The PDK used here is ASAP7 with modified .lib files: the timing, capacitance and power values were changed, while the .lef, .gds and wire RC files are unchanged. All results below are for the modified .lib, and differ from what the original PDK gives.

File: config.mk
export PLATFORM = asap7
export DESIGN_NAME = dual_cnt_ctrl
export DESIGN_NICKNAME = d
export VERILOG_FILES = /design/src/rtl/cnt_ctrl_pkg.sv /design/src/rtl/cnt_lane.sv /design/src/rtl/dual_cnt_ctrl.sv
export SDC_FILE = /design/constraint.sdc
export NUM_CORES = 1
export LEC_CHECK = 0
export ABC_AREA = 0
export BUFFER_PORTS_ARGS = -buffer_cell BUFx2_ASAP7_75t_R
export CAP_MARGIN = 20
export CORE_MARGIN = 0.75
export CORE_UTILIZATION = 49
export CORNER = TC
export CTS_BUF_LIST = BUFx4_ASAP7_75t_R BUFx8_ASAP7_75t_R BUFx16f_ASAP7_75t_R
export CTS_CLUSTER_DIAMETER = 25
export DETAILED_ROUTE_END_ITERATION = 8
export PLACE_DENSITY = 0.84
export SLEW_MARGIN = 10
export SYNTH_ARGS = -nofsm -noshare
export SYNTH_HDL_FRONTEND = slang
export SYNTH_SLANG_ARGS = --single-unit
export TC_NLDM_LIB_FILES = /design/modified/asap7sc7p5t_AO_RVT_TT_nldm_211120.lib /design/modified/asap7sc7p5t_INVBUF_RVT_TT_nldm_220122.lib /design/modified/asap7sc7p5t_OA_RVT_TT_nldm_211120.lib /design/modified/asap7sc7p5t_SIMPLE_RVT_TT_nldm_211120.lib /design/modified/asap7sc7p5t_SEQ_RVT_TT_nldm_220123.lib
File: constraint.sdc
# times in ps, capacitances in fF
create_clock -name clk -period 280 [get_ports clk]
set_input_delay 14 -clock clk [delete_from_list [all_inputs] [get_ports clk]]
set_output_delay 14 -clock clk [all_outputs]
set_load 0.5 [all_outputs]
File: src/rtl/cnt_ctrl_pkg.sv
// Shared definitions for the dual counter controller: state encoding and
// the default counter width.
package cnt_ctrl_pkg;

   localparam int DEF_WIDTH = 4;

   typedef enum logic [1:0] {
      IDLE   = 2'd0,
      RUN    = 2'd1,
      FORCED = 2'd2
   } state_t;

endpackage

File: src/rtl/cnt_lane.sv
// One counter lane. The controller keeps clear, load and inc mutually
// exclusive; if they overlap anyway, inc wins over load and load wins over
// clear. The wrap pulse is raised only when an increment rolls the count
// from all-ones back to zero.
module cnt_lane
   import cnt_ctrl_pkg::*;
#(
   parameter int WIDTH = DEF_WIDTH
) (
   input  logic             clk,
   input  logic             rst,
   input  logic             clear,
   input  logic             load,
   input  logic [WIDTH-1:0] load_val,
   input  logic             inc,
   output logic [WIDTH-1:0] cnt,
   output logic             wrap
);

   // Count register with registered wrap pulse; everything returns to 0 on reset.
   always_ff @(posedge clk or posedge rst) begin
      if (rst) begin
         cnt  <= '0;
         wrap <= 1'b0;
      end else begin
         wrap <= 1'b0;
         if (inc) begin
            cnt  <= cnt + 1'b1;
            wrap <= &cnt;
         end else if (load) begin
            cnt <= load_val;
         end else if (clear) begin
            cnt <= '0;
         end
      end
   end

endmodule

File: src/rtl/dual_cnt_ctrl.sv
// Sequencing controller for two counters x/y with a synthesizable
// force/release override. The FSM decides, each cycle, whether the lanes
// clear, load the override values, increment or hold.
module dual_cnt_ctrl
   import cnt_ctrl_pkg::*;
#(
   parameter int WIDTH     = DEF_WIDTH,
   parameter bit Y_CASCADE = 1'b0
) (
   input  logic             clk,
   input  logic             rst,
   input  logic             en,
   input  logic             force_req,
   input  logic [WIDTH-1:0] force_x,
   input  logic [WIDTH-1:0] force_y,
   input  logic             rel_req,
   output logic             force_ack,
   output logic [WIDTH-1:0] x,
   output logic [WIDTH-1:0] y,
   output logic             wrap_x,
   output logic             wrap_y,
   output logic [1:0]       state
);

   state_t cur, nxt;
   logic   clr, ld, inc_x, inc_y, ack_d;

   // State register; reset aborts any override immediately.
   always_ff @(posedge clk or posedge rst) begin
      if (rst) cur <= IDLE;
      else     cur <= nxt;
   end

   // Next state: a force strobe always enters FORCED, except that inside
   // FORCED a release strobe takes precedence over it.
   always_comb begin
      nxt = cur;
      case (cur)
         IDLE: begin
            if (force_req) nxt = FORCED;
            else if (en)   nxt = RUN;
         end
         RUN: begin
            if (force_req) nxt = FORCED;
            else if (!en)  nxt = IDLE;
         end
         FORCED: begin
            if (rel_req) nxt = en ? RUN : IDLE;
         end
         default: nxt = IDLE;
      endcase
   end

   // Lane controls. IDLE clears every edge, including the edge that enters
   // RUN, so the first increment lands one cycle after enable rises. The
   // release edge neither loads nor increments, so values hold across it.
   always_comb begin
      clr   = 1'b0;
      ld    = 1'b0;
      inc_x = 1'b0;
      case (cur)
         IDLE: begin
            ld  = force_req;
            clr = !force_req;
         end
         RUN: begin
            ld    = force_req;
            clr   = !force_req && !en;
            inc_x = !force_req && en;
         end
         FORCED: begin
            ld = force_req && !rel_req;
         end
         default: clr = 1'b1;
      endcase
      inc_y = inc_x && (!Y_CASCADE || (&x));
      ack_d = ld;
   end

   // Acknowledge is high in the cycle the override values become visible.
   always_ff @(posedge clk or posedge rst) begin
      if (rst) force_ack <= 1'b0;
      else     force_ack <= ack_d;
   end

   cnt_lane #(.WIDTH(WIDTH)) u_lane_x (
      .clk      (clk),
      .rst      (rst),
      .clear    (clr),
      .load     (ld),
      .load_val (force_x),
      .inc      (inc_x),
      .cnt      (x),
      .wrap     (wrap_x)
   );

   cnt_lane #(.WIDTH(WIDTH)) u_lane_y (
      .clk      (clk),
      .rst      (rst),
      .clear    (clr),
      .load     (ld),
      .load_val (force_y),
      .inc      (inc_y),
      .cnt      (y),
      .wrap     (wrap_y)
   );

   assign state = cur;

endmodule

File: asap7_excerpts/config.mk
# From asap7/config.mk (excerpt)
# A value set with ?= is a default, which the design's own settings replace.
export DONT_USE_CELLS          = *x1p*_ASAP7* *xp*_ASAP7*
export DONT_USE_CELLS          += SDF* ICG*
export IO_PLACER_H             ?= M4
export IO_PLACER_V             ?= M5
export PLACE_DENSITY ?= 0.60
export MIN_ROUTING_LAYER       ?= M2
export MIN_CLK_ROUTING_LAYER   ?= M4
export MAX_ROUTING_LAYER       ?= M7
File: asap7_excerpts/tech.lef
# From asap7/lef/asap7_tech_1x_201209.lef (excerpt)
LAYER M1
  TYPE ROUTING ;
  DIRECTION VERTICAL ;
  PITCH 0.036 ;
  WIDTH 0.018 ;
END M1
LAYER M2
  TYPE ROUTING ;
  DIRECTION HORIZONTAL ;
  WIDTH 0.018 ;
  PITCH 0.045 0.036 ;
END M2
LAYER M3
  TYPE ROUTING ;
  DIRECTION VERTICAL ;
  PITCH 0.036 ;
  WIDTH 0.018 ;
END M3
LAYER M4
  TYPE ROUTING ;
  DIRECTION HORIZONTAL ;
  PITCH 0.048 ;
  WIDTH 0.024 ;
END M4
LAYER M5
  TYPE ROUTING ;
  DIRECTION VERTICAL ;
  PITCH 0.048 ;
  WIDTH 0.024 ;
END M5
LAYER M6
  TYPE ROUTING ;
  DIRECTION HORIZONTAL ;
  PITCH 0.064 ;
  WIDTH 0.032 ;
END M6
LAYER M7
  TYPE ROUTING ;
  DIRECTION VERTICAL ;
  PITCH 0.064 ;
  WIDTH 0.032 ;
  TYPE ROUTING ;
  DIRECTION VERTICAL ;
END M7
# From asap7/lef/asap7sc7p5t_28_R_1x_220121a.lef (excerpt)
SITE asap7sc7p5t
  CLASS CORE ;
  SIZE 0.054 BY 0.270 ;
END asap7sc7p5t
File: asap7_excerpts/setRC.tcl
# From asap7/setRC.tcl (excerpt)
# kohm/um and fF/um, for estimates until the routed wires are extracted.
set_layer_rc -layer M2 -resistance 4.62311E-02 -capacitance 1.84542E-01
set_layer_rc -layer M3 -resistance 3.63251E-02 -capacitance 1.53955E-01
set_layer_rc -layer M4 -resistance 2.03083E-02 -capacitance 1.89434E-01
set_layer_rc -layer M5 -resistance 1.93005E-02 -capacitance 1.71593E-01
set_layer_rc -layer M6 -resistance 1.18619E-02 -capacitance 1.76146E-01
set_layer_rc -layer M7 -resistance 1.25311E-02 -capacitance 1.47030E-01
set_wire_rc -signal -resistance 3.23151E-02 -capacitance 1.73323E-01
set_wire_rc -clock -resistance 5.13971E-02 -capacitance 1.44549E-01
File: asap7_excerpts/modified/cells.lib
/* modified .lib: these are not the original PDK's values */
/* An excerpt, not the whole library; the values are the modified ones that the flow read. Cells:
   for some kinds of gate, the type with the most instances after synthesis (run 1). It also covers
   part of the worst setup path after layout (run 1). Delay tables are given for some arcs of that
   path, cut to the rows and columns near its slews and loads. Where several tables fit an arc's
   edges, the slowest sets its delay; tables that set no delay on this path are left out. The other
   tables are samples, cut to their first index points. Units and nominal conditions, the same in
   each file, are given once. Other cells, attributes and tables are omitted. */
/* /design/modified/asap7sc7p5t_AO_RVT_TT_nldm_211120.lib (modified) */
library (asap7sc7p5t_AO_RVT_TT_nldm_211120) {
  delay_model : table_lookup;
  capacitive_load_unit (1,ff);
  leakage_power_unit : "1pW";
  time_unit : "1ps";
  voltage_unit : "1V";
  nom_voltage : 0.7;
  lu_table_template (delay_template_7x7_x1) {
    variable_1 : input_net_transition;
    variable_2 : total_output_net_capacitance;
  }
  power_lut_template (power_template_7x7_x1) {
    variable_1 : input_transition_time;
    variable_2 : total_output_net_capacitance;
  }
  cell (AO21x1_ASAP7_75t_R) {
    area : 0.08748;
    leakage_power () {
      value : 100.706;
    }
    pin (Y) {
      direction : output;
      function : "(A1 * A2) + (B)";
      max_capacitance : 46.08;
      timing () {
        related_pin : "B";
        timing_sense : positive_unate;
        timing_type : combinational;
        when : "(!A1 * A2)";
        cell_fall (delay_template_7x7_x1) {
          index_1 ("20, 40");
          index_2 ("0.72, 1.44, 2.88");
          values ( \
            "28.31, 31.7959, 37.8589", \
            "33.283, 36.8864, 43.0479" \
          );
        }
      }
      internal_power () {
        related_pin : "B";
        when : "(!A1 * !A2)";
        rise_power (power_template_7x7_x1) {
          index_1 ("5, 10");
          index_2 ("0.72, 1.44");
          values ( \
            "0.120276, 0.1251", \
            "0.115325, 0.119877" \
          );
        }
      }
    }
    pin (A1) {
      direction : input;
      capacitance : 0.505983;
    }
    pin (A2) {
      direction : input;
      capacitance : 0.518718;
    }
    pin (B) {
      direction : input;
      capacitance : 0.519371;
    }
  }
  cell (AO221x2_ASAP7_75t_R) {
    area : 0.16038;
    pin (Y) {
      direction : output;
      function : "(A1 * A2) + (B1 * B2) + (C)";
      max_capacitance : 92.16;
      timing () {
        related_pin : "B1";
        timing_sense : positive_unate;
        timing_type : combinational;
        when : "(A1 * !A2 * B2 * !C)";
        cell_fall (delay_template_7x7_x1) {
          index_1 ("5, 10, 20, 40");
          index_2 ("1.44, 2.88");
          values ( \
            "38.5511, 43.3157", \
            "39.9792, 44.7353", \
            "43.0536, 47.8118", \
            "50.0443, 54.8038" \
          );
        }
      }
    }
    pin (A1) {
      direction : input;
      capacitance : 0.428928;
    }
    pin (A2) {
      direction : input;
      capacitance : 0.397792;
    }
    pin (B1) {
      direction : input;
      capacitance : 0.470979;
    }
    pin (B2) {
      direction : input;
      capacitance : 0.441092;
    }
    pin (C) {
      direction : input;
      capacitance : 0.437968;
    }
  }
}
/* /design/modified/asap7sc7p5t_INVBUF_RVT_TT_nldm_220122.lib (modified) */
library (asap7sc7p5t_INVBUF_RVT_TT_nldm_211120) {
  lu_table_template (delay_template_7x7_x1) {
    variable_1 : input_net_transition;
    variable_2 : total_output_net_capacitance;
  }
  power_lut_template (power_template_7x7_x1) {
    variable_1 : input_transition_time;
    variable_2 : total_output_net_capacitance;
  }
  cell (BUFx2_ASAP7_75t_R) {
    area : 0.0729;
    leakage_power () {
      value : 147.34;
    }
    pin (Y) {
      direction : output;
      function : "A";
      max_capacitance : 92.16;
      timing () {
        related_pin : "A";
        timing_sense : positive_unate;
        timing_type : combinational;
        cell_rise (delay_template_7x7_x1) {
          index_1 ("5, 10");
          index_2 ("1.44, 2.88");
          values ( \
            "14.7396, 17.6254", \
            "16.2869, 19.112" \
          );
        }
      }
    }
    pin (A) {
      direction : input;
      capacitance : 0.507565;
    }
  }
  cell (INVx1_ASAP7_75t_R) {
    area : 0.04374;
    leakage_power () {
      value : 27.6258;
    }
    pin (Y) {
      direction : output;
      function : "!A";
      max_capacitance : 46.08;
      timing () {
        related_pin : "A";
        timing_sense : negative_unate;
        timing_type : combinational;
        cell_rise (delay_template_7x7_x1) {
          index_1 ("5, 10, 20");
          index_2 ("0.72, 1.44, 2.88");
          values ( \
            "5.87108, 8.36506, 13.2392", \
            "7.39446, 9.87351, 14.716", \
            "9.85422, 12.9783, 17.9899" \
          );
        }
      }
      internal_power () {
        related_pin : "A";
        rise_power (power_template_7x7_x1) {
          index_1 ("5, 10, 20");
          index_2 ("0.72, 1.44, 2.88");
          values ( \
            "0.216405, 0.222067, 0.225893", \
            "0.206902, 0.212244, 0.213879", \
            "0.20357, 0.206946, 0.213659" \
          );
        }
      }
    }
    pin (A) {
      direction : input;
      capacitance : 0.613729;
    }
  }
}
/* /design/modified/asap7sc7p5t_OA_RVT_TT_nldm_211120.lib (modified) */
library (asap7sc7p5t_OA_RVT_TT_nldm_211120) {
  lu_table_template (delay_template_7x7_x1) {
    variable_1 : input_net_transition;
    variable_2 : total_output_net_capacitance;
  }
  cell (OA211x2_ASAP7_75t_R) {
    area : 0.11664;
    pin (Y) {
      direction : output;
      function : "(A1 * B * C) + (A2 * B * C)";
      max_capacitance : 92.16;
      timing () {
        related_pin : "C";
        timing_sense : positive_unate;
        timing_type : combinational;
        when : "(A1 * A2 * B)";
        cell_fall (delay_template_7x7_x1) {
          index_1 ("40, 80");
          index_2 ("2.88, 5.76");
          values ( \
            "74.8405, 83.8053", \
            "94.8336, 103.814" \
          );
        }
      }
    }
    pin (A1) {
      direction : input;
      capacitance : 0.439283;
    }
    pin (A2) {
      direction : input;
      capacitance : 0.465217;
    }
    pin (B) {
      direction : input;
      capacitance : 0.354431;
    }
    pin (C) {
      direction : input;
      capacitance : 0.364009;
    }
  }
  cell (OA22x2_ASAP7_75t_R) {
    area : 0.1458;
    leakage_power () {
      value : 120.225;
    }
    pin (Y) {
      direction : output;
      function : "(A1 * B1) + (A1 * B2) + (A2 * B1) + (A2 * B2)";
      max_capacitance : 92.16;
    }
    pin (A1) {
      direction : input;
      capacitance : 0.492512;
    }
    pin (A2) {
      direction : input;
      capacitance : 0.527277;
    }
    pin (B1) {
      direction : input;
      capacitance : 0.450137;
    }
    pin (B2) {
      direction : input;
      capacitance : 0.499193;
    }
  }
}
/* /design/modified/asap7sc7p5t_SIMPLE_RVT_TT_nldm_211120.lib (modified) */
library (asap7sc7p5t_SIMPLE_RVT_TT_nldm_211120) {
  lu_table_template (delay_template_7x7_x1) {
    variable_1 : input_net_transition;
    variable_2 : total_output_net_capacitance;
  }
  cell (AND3x1_ASAP7_75t_R) {
    area : 0.08748;
    leakage_power () {
      value : 95.722;
    }
    pin (Y) {
      direction : output;
      function : "(A * B * C)";
      max_capacitance : 46.08;
      timing () {
        related_pin : "A";
        timing_sense : positive_unate;
        timing_type : combinational;
        cell_rise (delay_template_7x7_x1) {
          index_1 ("5, 10");
          index_2 ("0.72, 1.44");
          values ( \
            "16.2084, 19.0073", \
            "17.1673, 20.0012" \
          );
        }
      }
    }
    pin (A) {
      direction : input;
      capacitance : 0.566165;
    }
    pin (B) {
      direction : input;
      capacitance : 0.530894;
    }
    pin (C) {
      direction : input;
      capacitance : 0.530198;
    }
  }
  cell (OR2x2_ASAP7_75t_R) {
    area : 0.08748;
    leakage_power () {
      value : 111.138;
    }
    pin (Y) {
      direction : output;
      function : "(A) + (B)";
      max_capacitance : 92.16;
      timing () {
        related_pin : "A";
        timing_sense : positive_unate;
        timing_type : combinational;
        cell_rise (delay_template_7x7_x1) {
          index_1 ("5, 10");
          index_2 ("1.44, 2.88");
          values ( \
            "25.2316, 29.8324", \
            "27.6375, 32.26" \
          );
        }
      }
    }
    pin (A) {
      direction : input;
      capacitance : 0.582725;
    }
    pin (B) {
      direction : input;
      capacitance : 0.598879;
    }
  }
  cell (TIEHIx1_ASAP7_75t_R) {
    area : 0.04374;
    leakage_power () {
      value : 0.692698;
    }
    pin (H) {
      direction : output;
      function : "1";
    }
  }
}
/* /design/modified/asap7sc7p5t_SEQ_RVT_TT_nldm_220123.lib (modified) */
library (asap7sc7p5t_SEQ_RVT_TT_nldm_220123) {
  lu_table_template (delay_template_7x7) {
    variable_1 : input_net_transition;
    variable_2 : total_output_net_capacitance;
  }
  power_lut_template (passive_power_template_7x1) {
    variable_1 : input_transition_time;
  }
  cell (DFFASRHQNx1_ASAP7_75t_R) {
    area : 0.37908;
    leakage_power () {
      value : 317.411;
    }
    pin (QN) {
      direction : output;
      function : "IQN";
      max_capacitance : 46.08;
      timing () {
        related_pin : "CLK";
        timing_sense : non_unate;
        timing_type : rising_edge;
        cell_fall (delay_template_7x7) {
          index_1 ("10, 20");
          index_2 ("2.88, 5.76");
          values ( \
            "91.6974, 109.558", \
            "96.1672, 114.031" \
          );
        }
      }
    }
    pin (CLK) {
      direction : input;
      capacitance : 0.439754;
      internal_power () {
        when : "(!D * !RESETN * !SETN * !QN)";
        rise_power (passive_power_template_7x1) {
          index_1 ("5, 10, 20");
          values ( \
            "0.328427, 0.324853, 0.31885" \
          );
        }
      }
    }
    pin (D) {
      direction : input;
      capacitance : 0.533595;
    }
    pin (RESETN) {
      direction : input;
      capacitance : 0.7028;
    }
    pin (SETN) {
      direction : input;
      capacitance : 1.02548;
    }
    ff (IQN,IQNN) {
      clear : "!SETN";
      clocked_on : "CLK";
      next_state : "!D";
      preset : "!RESETN";
    }
  }
}
(results with the modified .lib)
Yosys cells after proc, flatten, opt, wreduce, memory -nomap -nowiden. Index checks and enable logic that the tools add are counted.

Flip-flop bits (word level): 13. Bits in latches: 0. Bits in writable memories: 0. Bits in read-only memories: 0. Input bits: 13. Output and inout bits: 13. Logic and storage cells: 42. Memories kept: 0.

Add/sub/neg operators: 2. $mul: 0. Div/mod/pow operators: 0. Order comparisons: 0. Equal/unequal tests: 5. Shift-type cells: 0. Muxes and demuxes: 17. Bitwise logic cells: 0. Reductions and logical operators: 12.

Operator list (number): two-way mux 4 bit (5); two-way mux 2 bit (5); adder 4 x 1 -> 4 bit, second input constant (2); AND reduction 4 bit (2); inequality test 3 bit, second input constant (2); one-hot mux 2 bit (3 select lines) (1); two-way mux 1 bit (4); logical AND 1 bit (3); logical NOT 1 bit (3); one-hot mux 1 bit (3 select lines) (1); AND reduction 3 bit (1); nonzero test 3 bit (1); equality test 2 x 1 -> 1 bit, second input constant (1); equality test 2 bit, second input constant (1); logical NOT 2 bit (1); inequality test 2 bit, second input constant (1); one-hot mux 1 bit (2 select lines) (1); OR reduction 2 bit (1).

Depth between registers and ports, before layout. Gate-level depths: netlist (run 1).

Depth after elaboration: 6. Depth in mapped cells: 5. Depth with buffers taken out: 4.

Modules after synthesis. From an unflattened synthesis (run 1), not the netlist that was laid out.

Cell total of the unflattened synthesis: 89. Area total of the unflattened synthesis: 11.985 µm².

Modules (own cells, without submodules): cnt_lane (times used 2, cells an instance 35, area each 4.753 µm², seq. area each 1.895 µm²); dual_cnt_ctrl (times used 1, cells an instance 19, area each 2.479 µm², seq. area each 1.137 µm²).

Worst setup path before layout (run 1). OpenSTA, ideal clock, no wires.

Path type: flip-flop to flip-flop. From: register cur[1] (netlist: state[1]). To: register u_lane_x.cnt[1]. Setup time: 11.3 ps. Arrival: 243.9 ps. Required time: 268.7 ps. Slack: 24.8 ps. Stages on the path, launching flop included: 5. Path buffers: 0. Clock period less this slack: 255.2 ps. Cell sequence: DFFASRHQNx1 > INVx5 > OA211x2 > AO21x1 > AO221x2.

Longest elaborated chain between the ends: 5. Elaborated cells between the ends (all ways): 10. Those cells by class: eq/ne: 2; mux: 5; reduce/logical: 3.

Ends and longest elaborated chain: start: declaration (RTL line dual_cnt_ctrl.sv:25) `state_t cur, nxt;`; start signal: assignment (RTL line dual_cnt_ctrl.sv:31) `else cur <= nxt;`; equality test 2 x 1 -> 1 bit or logical NOT 2 bit (tied branches) (RTL line dual_cnt_ctrl.sv:61) `case (cur)`; OR reduction 2 bit (no line); one-hot mux 1 bit (2 select lines) (RTL line dual_cnt_ctrl.sv:61); two-way mux 4 bit (RTL line cnt_lane.sv:30) `end else if (load) begin`; two-way mux 4 bit (RTL line cnt_lane.sv:27) `if (inc) begin`; end signal: assignment (RTL line cnt_lane.sv:28) `cnt <= cnt + 1'b1;`; end signal: assignment (RTL line cnt_lane.sv:31) `cnt <= load_val;`; end: declaration (RTL line cnt_lane.sv:16) `output logic [WIDTH-1:0] cnt,`.

Several ways; a longest one is shown, not always the timed one. A chain may end at the register's enable or synchronous reset.

Final worst setup path (run 1).
From: register cur[0] (netlist: state[0]). To: register u_lane_x.cnt[1].

Same word-level chain as after synthesis.

Cells and area after synthesis (run 1), for the excerpt's cell types.
Cells by type: INVx1 (number 17, area of all instances 0.744 µm²); DFFASRHQNx1 (number 13, area of all instances 4.928 µm²); AO21x1 (number 9, area of all instances 0.787 µm²); AND3x1 (number 8, area of all instances 0.700 µm²); OA22x2 (number 2, area of all instances 0.292 µm²); OR2x2 (number 2, area of all instances 0.175 µm²); AO221x2 (number 1, area of all instances 0.160 µm²); OA211x2 (number 1, area of all instances 0.117 µm²); BUFx2 (number 1, area of all instances 0.073 µm²); TIEHIx1 (number 1, area of all instances 0.044 µm²); types not in the excerpt (7) (number 16, area of all instances 1.939 µm²); total (number 71, area of all instances 9.958 µm²).

Worst setup path after layout (run 1), arc by arc. Loads are pin plus wire capacitance. Wire resistance can move a delay away from a plain table lookup.

Path type: flip-flop to flip-flop. Launch clock arrival: 40.6 ps.

Arcs: DFFASRHQNx1 (pins CLK->QN, edges rise->fall, input wire delay 0.0 ps, slew at the input 14.9 ps, fanout 5, load capacitance 3.12 fF, cell delay 95.3 ps, arrival at the output 135.9 ps); OA211x2 (pins C->Y, edges fall->fall, input wire delay 0.2 ps, slew at the input 53.4 ps, fanout 6, load capacitance 3.91 fF, cell delay 84.6 ps, arrival at the output 220.7 ps); AO21x1 (pins B->Y, edges fall->fall, input wire delay 0.1 ps, slew at the input 34.4 ps, fanout 2, load capacitance 1.23 fF, cell delay 34.4 ps, arrival at the output 255.2 ps); AO221x2 (pins B1->Y, edges fall->fall, input wire delay 0.1 ps, slew at the input 16.3 ps, fanout 1, load capacitance 0.62 fF, cell delay 39.2 ps, arrival at the output 294.6 ps).

Arrival: 294.6 ps. Required time: 315.4 ps. Slack: 20.8 ps.

(results with the modified .lib)
==> impl_results.md, run 1 <==
* Clock buffer depth at 2
* Sw frac at 24.9%
* Worst VDD drop at 0.00518 V
* Post-Route Utilization at 74.7%
* Combinational Power Share at 31.4%
* Post-placement cell count at 140
* GRT overflow at 0
* Area growth, synth to finish at 45.2%
* IO buf count at 25
* Final Hold Vio Count at 0
* Initial Util at 51.4%
* DP Wirelength at 152 um
* Htree depth at 1
* Worst-Skew Late Latency at 41 ps
* Hold Crit Class: input port to async pin
* Routed via count at 877
* DP Area at 13.3 um^2
* Crit share post-route at 92.6%
* Number of diodes at 0
* Final Cell Area at 14.5 um^2
* Most numerous cell in the Yosys netlist: INVx1
* Post-Syn Area at 9.96 um^2
* Async SR Flop Fraction at 100%
* RSZ-0062 raised after global routing: no
* Fmax at 3.86 GHz
* Synth top area share at 49.5%
* Drt drc at 0
* Power density cells at 12200 mW/mm^2
* Vias in the first global route at 825
* Register Area at 4.93 um^2
* CTS Root Cell: BUFx4
* Worst Setup End Kind: register
* Worst-Margin Slew at 85.6 ps
* Bufs and invs on worst path at 0
* Ys flop type: DFFASRHQNx1
* Post-detailed-route count of antenna-violating nets at 0
* Clk_skew at 1.69 ps
* # fillers at 107
* Fin cells at 155
* Library cells used by synthesis at 17
* Slew Viols, Final at 0
* Clk sinks at 13
* Power share of the clock group at 30.9%
* Avg Inst Size Synth at 0.140 um^2
* FF+latch count, synth at 13
* Startpoint Class: register
* CP peak stage delay at 95 ps
* M4 Usage GRT at 3.05%
* Status: completed
* GPL Wtd Cong at 0.552
* Pre-antenna DRT Iters at 3
* Worst-path fanout max at 6
* Largest area contributor in the netlist: DFFASRHQNx1
* Worst path required time at 315 ps
* Tmin final at 259 ps
* Share of cells above drive strength 1 at 42.3%
* Synth top cells by count: 17 x INVx1, 13 x DFFASRHQNx1, 9 x AO21x1, 8 x AND3x1, 5 x AO221x1
* Setup TNS at 0 ps
* Share of power burned in registers at 37.7%
* Final setup fails at 0
* Relative slew slack at 73.3%
* Largest net degree at the start of global routing at 15
* Die Area at 36.1 um^2
* Maxcap violations at 0
* Routing usage on M2 at 15.4%
* Initial drt markers at 10
* Busiest grt layer: M3
* P_sw at 0.0439 mW
* Nets at 137
* Cell Rows at 16
* M3 usage at 15.9%
* Die height at 6.01 um
* Post-Route WL at 201 um
* Total GRT Usage at 7.58%
* Clock slew at the register clock pins of the worst setup and hold paths at 15 ps
* Drt wl/cell at 1.30 um
* Worst path slowest cell: DFFASRHQNx1
* Critical-path cell list: OA211x2 > AO21x1 > AO221x2
* CP top delay family: compound AO/OA/AOI/OAI gates
* CTS tree: done
* P_leak at 9.04 nW
* Vias per std cell at 5.66
* Cell Int Power at 0.132 mW
* Largest cells by area after synthesis: DFFASRHQNx1 49%, AO21x1 7.9%, INVx1 7.5%, AO221x1 7.3%, AND3x1 7.0%
* Post-synthesis sequential area ratio at 49.5%
* Area of the multi-input gates at 4.07 um^2
* I/O pin count at 26
* Worst EP arrival at 295 ps
* Post-synthesis cell count at 71
* Die X at 6.01 um
* Core footprint at 19.4 um^2
* Kind of critical path: register to register
* First-pass GRT wire length at 343 um
* Ys Warns at 1
* CTS buffer count at 3
[stage by stage]
step                setup WS (ps)  total power [mW]  hold WS [ps]
global route                 13.9             0.181          8.09
finish                       20.8             0.176          3.71
global placement             29.3             0.118          23.5
detailed placement           21.9             0.119          24.0
CTS                          20.7             0.176         0.838
floorplan                    24.8             0.100          5.02
[cells in the final DEF (no fill, tap or decap)]
cell type     n
AO211x2       1
TIEHIx1      13
AO221x1       5
AO21x1        9
INVx1        17
DFFASRHQNx1  13
BUFx3         1
AO221x2       1
INVx5         1
OR3x1         2
AND2x2        2
AND4x2        1
OR2x2         2
BUFx2        36
AND4x1        4
BUFx4         4
OA22x2        2
OA211x2       1
AND3x1        8
[flip-flops by register name (all words and copies together) (netlist names)]
register / cells
u_lane_x.cnt: 4
u_lane_y.cnt: 4
state: 2
force_ack: 1
u_lane_x.wrap: 1
u_lane_y.wrap: 1
[final timing paths]
| check | start | depth (start not counted) | slack [ps] | endpoint |
|---|---|---|---|---|
| min reg2reg | u_lane_x.cnt[3] | 2 | 82 | u_lane_x.wrap |
| min | rst | 4 | 4 | u_lane_x.cnt[3] |
| max | state[0] | 3 | 21 | u_lane_x.cnt[1] |
| max reg2reg | state[0] | 3 | 21 | u_lane_x.cnt[1] |
| max in group asynchronous | rst | 4 | 252 | state[0] |
| min in group clk | force_req | 3 | 8 | force_ack |
[what timing repair did]
item,CTS,global route
hold endpoints to repair,21,1
hold buffers,10,1
setup buffers,0,0
resized for setup,0,0
[kinds of logic after synthesis]
| kind of cell | count (synthesis) | synth area share, % |
|---|---|---|
| simple gates | 19 | 17.6 |
| compound gates | 19 | 23.3 |
| flops | 13 | 49.5 |
| buf+inv | 19 | 9.22 |
| other cells | 1 | 0.439 |
[area by class of cell]
class	instances	area share, %
multi-input cells	38	28.1
inverters	18	5.85
tie cells	13	3.93
well taps	32	6.45
flip-flops and latches	13	34.1
clock buffers	4	2.82
repair buffers	37	18.7
[power groups by stage]
| stage | Sequential (mW) | Clock (mW) | Combinational (mW) |
|---|---|---|---|
| after floorplan | 0.0680 | 0 | 0.0320 |
| after global placement | 0.0673 | 0 | 0.0512 |
| after detailed placement | 0.0675 | 0 | 0.0517 |
| after CTS | 0.0665 | 0.0547 | 0.0550 |
| after global routing | 0.0670 | 0.0562 | 0.0580 |
| final | 0.0664 | 0.0545 | 0.0553 |
[per-layer routing]
layer	up-vias	part of all wire [%]	wire, um
M1	338	-	-
M2	462	33	66
M3	60	53	107
M4	17	9.0	18
M5	0	4.5	9
M6	0	0	0
M7	-	0	0
[worst reg2reg max path: cells and delay by family (launching register included)]
family	cells	stage delay, ps
AOI/OAI and AO/OA	3	159
DFF	1	95
(Power assumes the default switching activity.)
==> run 2, diff against run 1 <==
==> constraint.sdc (replaced) <==
# times in ps, capacitances in fF
create_clock -name clk -period 280 [get_ports clk]
set_input_delay 56 -clock clk [delete_from_list [all_inputs] [get_ports clk]]
set_output_delay 56 -clock clk [all_outputs]
set_load 0.5 [all_outputs]
(results with the modified .lib)
==> run 2 against run 1 <==
  * Power is 1.9% lower
  * Clock skew shrank 0.14 ps
  * Global-route usage down 0.39 points
==> impl_results.md, run 2 (synthesized netlist as in run 1, its figures left out) <==
* DP Wirelength at 152 um (unchanged)
* Kind of critical path: register to register
* Worst Setup End Kind: register
* Share of power burned in registers at 38.5% (+0.8 points)
* Setup TNS at 0 ps (unchanged)
* Crit path to: u_lane_x.cnt[1]
* Final setup fails at 0 (unchanged)
* GPL Wtd Cong at 0.552 (unchanged)
* Worst path required time at 315 ps (about the same)
* Worst EP arrival at 296 ps (about the same)
* Worst-path fanout max at 6 (unchanged)
* Final Hold Vio Count at 0 (unchanged)
* Worst-Skew Late Latency at 41 ps (about the same)
* IO buf count at 25 (unchanged)
* Post-detailed-route count of antenna-violating nets at 0 (unchanged)
* FF-to-FF path depth at 3 (unchanged)
* Clock slew at the register clock pins of the worst setup and hold paths at 15 ps (about the same)
* Wire length on M3 at 101 um (-5.6%)
* # fillers at 113 (+5.6%)
* Status: completed
* Most frequent cells in the layout: 25 x BUFx2, 17 x INVx1, 13 x DFFASRHQNx1, 13 x TIEHIx1, 9 x AO21x1
* Die X at 6.01 um (unchanged)
* Post-CTS sizing at 0 (unchanged)
* CTS buffer count at 3 (unchanged)
* Worst R2R Start: state[0]
* RSZ-0062 raised after global routing: no
* Crit share post-route at 93.1% (+0.50 points)
* Drt drc at 0 (unchanged)
* Total GRT Usage at 7.19% (-0.39 points)
* Commonest non-fill, non-tap cell in the layout: BUFx2
* P_leak at 8.23 nW (-9.0%)
* Register Area at 4.93 um^2 (unchanged)
* Worst R2R End: u_lane_x.cnt[1]
* Share of cells above drive strength 1 at 36.6% (-5.7 points)
* Fmax at 3.84 GHz (-0.54%)
* Hold buffers post-CTS at 0 (-10)
* Relative slew slack at 72.8% (-0.48 points)
* GRT overflow at 0 (unchanged)
* Reg2reg setup slack at 19 ps (about the same)
* CP Launch Point: state[0]
* Die Area at 36.1 um^2 (unchanged)
* Pre-antenna DRT Iters at 2 (-1)
* Area of the multi-input gates at 4.07 um^2 (unchanged)
* Worst-Margin Slew at 87.1 ps (+1.53 ps)
* Area growth, synth to finish at 37.2%
* Combinational Power Share at 30.0% (-1.4 points)
* Routed via count at 839 (-4.3%)
* I/O pin count at 26 (unchanged)
* Sw frac at 25.1% (+0.17 points)
* Cell Int Power at 0.130 mW (-2.2%)
* Clk sinks at 13 (unchanged)
* Htree depth at 1 (unchanged)
* First-pass GRT wire length at 324 um (-5.5%)
* Power share of the clock group at 31.5% (+0.6 points)
* DR top layer: M5
* Nets at 126 (-8.0%)
* Worst hold slack at 17.8 ps (+14.1 ps)
* Core footprint at 19.4 um^2 (unchanged)
* Vias per std cell at 5.83 (+3.0%)
* Tmin final at 261 ps (+1.39 ps)
* Initial Util at 51.4% (unchanged)
* Number of diodes at 0 (unchanged)
* CTS Root Cell: BUFx4
* Routed length on M2 at 67 um (+1.5%)
* CTS tree: done
* Largest net degree at the start of global routing at 15 (unchanged)
* Hold Crit Class: input port to async pin
* Cell Rows at 16 (unchanged)
* P_sw at 0.0433 mW (-1.3%)
* Startpoint Class: register
* Total power at 0.173 mW (-1.9%)
* Post-Route WL at 193 um (-4.0%)
* Clk_skew at 1.55 ps (-0.136 ps)
* Maxcap violations at 0 (unchanged)
* Die height at 6.01 um (unchanged)
* Clock buffer depth at 2 (unchanged)
* Power density cells at 12600 mW/mm^2 (+3.8%)
* Setup bufs post-CTS at 0 (unchanged)
* M4 routed WL at 15 um (-17%)
* Vias in the first global route at 771 (-6.5%)
* Worst VDD drop at 0.00508 V (-1.9%)
* Initial drt markers at 10 (unchanged)
* Drt wl/cell at 1.34 um (+3.4%)
* Slew Viols, Final at 0 (unchanged)
[run 2: cell types whose count changed in the layout (fill, tap and decap cells not counted), sizes merged]
| cell | delta |
|---|---|
| BUF | -11 |
[run 2: per-layer routing]
layer	vias to the layer above	global-route usage, %
M4	17	2.68
M1	316	-
M3	58	14.5
M6	0	0
M2	448	15.3
M7	-	0
M5	0	2.79
[run 2: worst max-delay path: stages (launching register included)]
cell and delay (ps):
DFFASRHQNx1 96, OA211x2 85, AO21x1 34, AO221x2 39
[run 2: stage by stage]
step                area (um^2)  setup WS (ps)  utilization (%)  std cells
finish                     13.7           19.4             70.6        144
global route               13.7           13.9             70.6        144
CTS                        13.7           20.7             70.6        144
detailed placement         13.3           21.9             68.4        140
global placement           13.3           29.3             68.4        140
floorplan                  10.5           24.8                -         83
[run 2: cell type report]
cell class | count | area share, %
inverters | 18 | 6.19
well taps | 32 | 6.83
repair buffers | 26 | 14.0
tie cells | 13 | 4.16
flip-flops and latches | 13 | 36.1
multi-input cells | 38 | 29.8
clock buffers | 4 | 2.99
[run 2: worst min path at each step]
stage	from	slack, ps	cells after the start	endpoint
floorplan	rst	47	1	force_ack
global placement	rst	65	2	u_lane_x.cnt[2]
detailed placement	rst	66	2	u_lane_x.cnt[2]
CTS	rst	19	2	u_lane_x.cnt[2]
global route	rst	21	2	u_lane_x.cnt[1]
finish	rst	18	2	u_lane_x.cnt[2]
[run 2: power by group through the flow]
stage	sequential [mW]	combinational, mW	clock (mW)
2_1_floorplan	0.0680	0.0320	0
3_3_place_gp	0.0673	0.0512	0
3_5_place_dp	0.0675	0.0517	0
4_1_cts	0.0665	0.0519	0.0547
5_1_grt	0.0670	0.0543	0.0562
6_report	0.0665	0.0518	0.0545
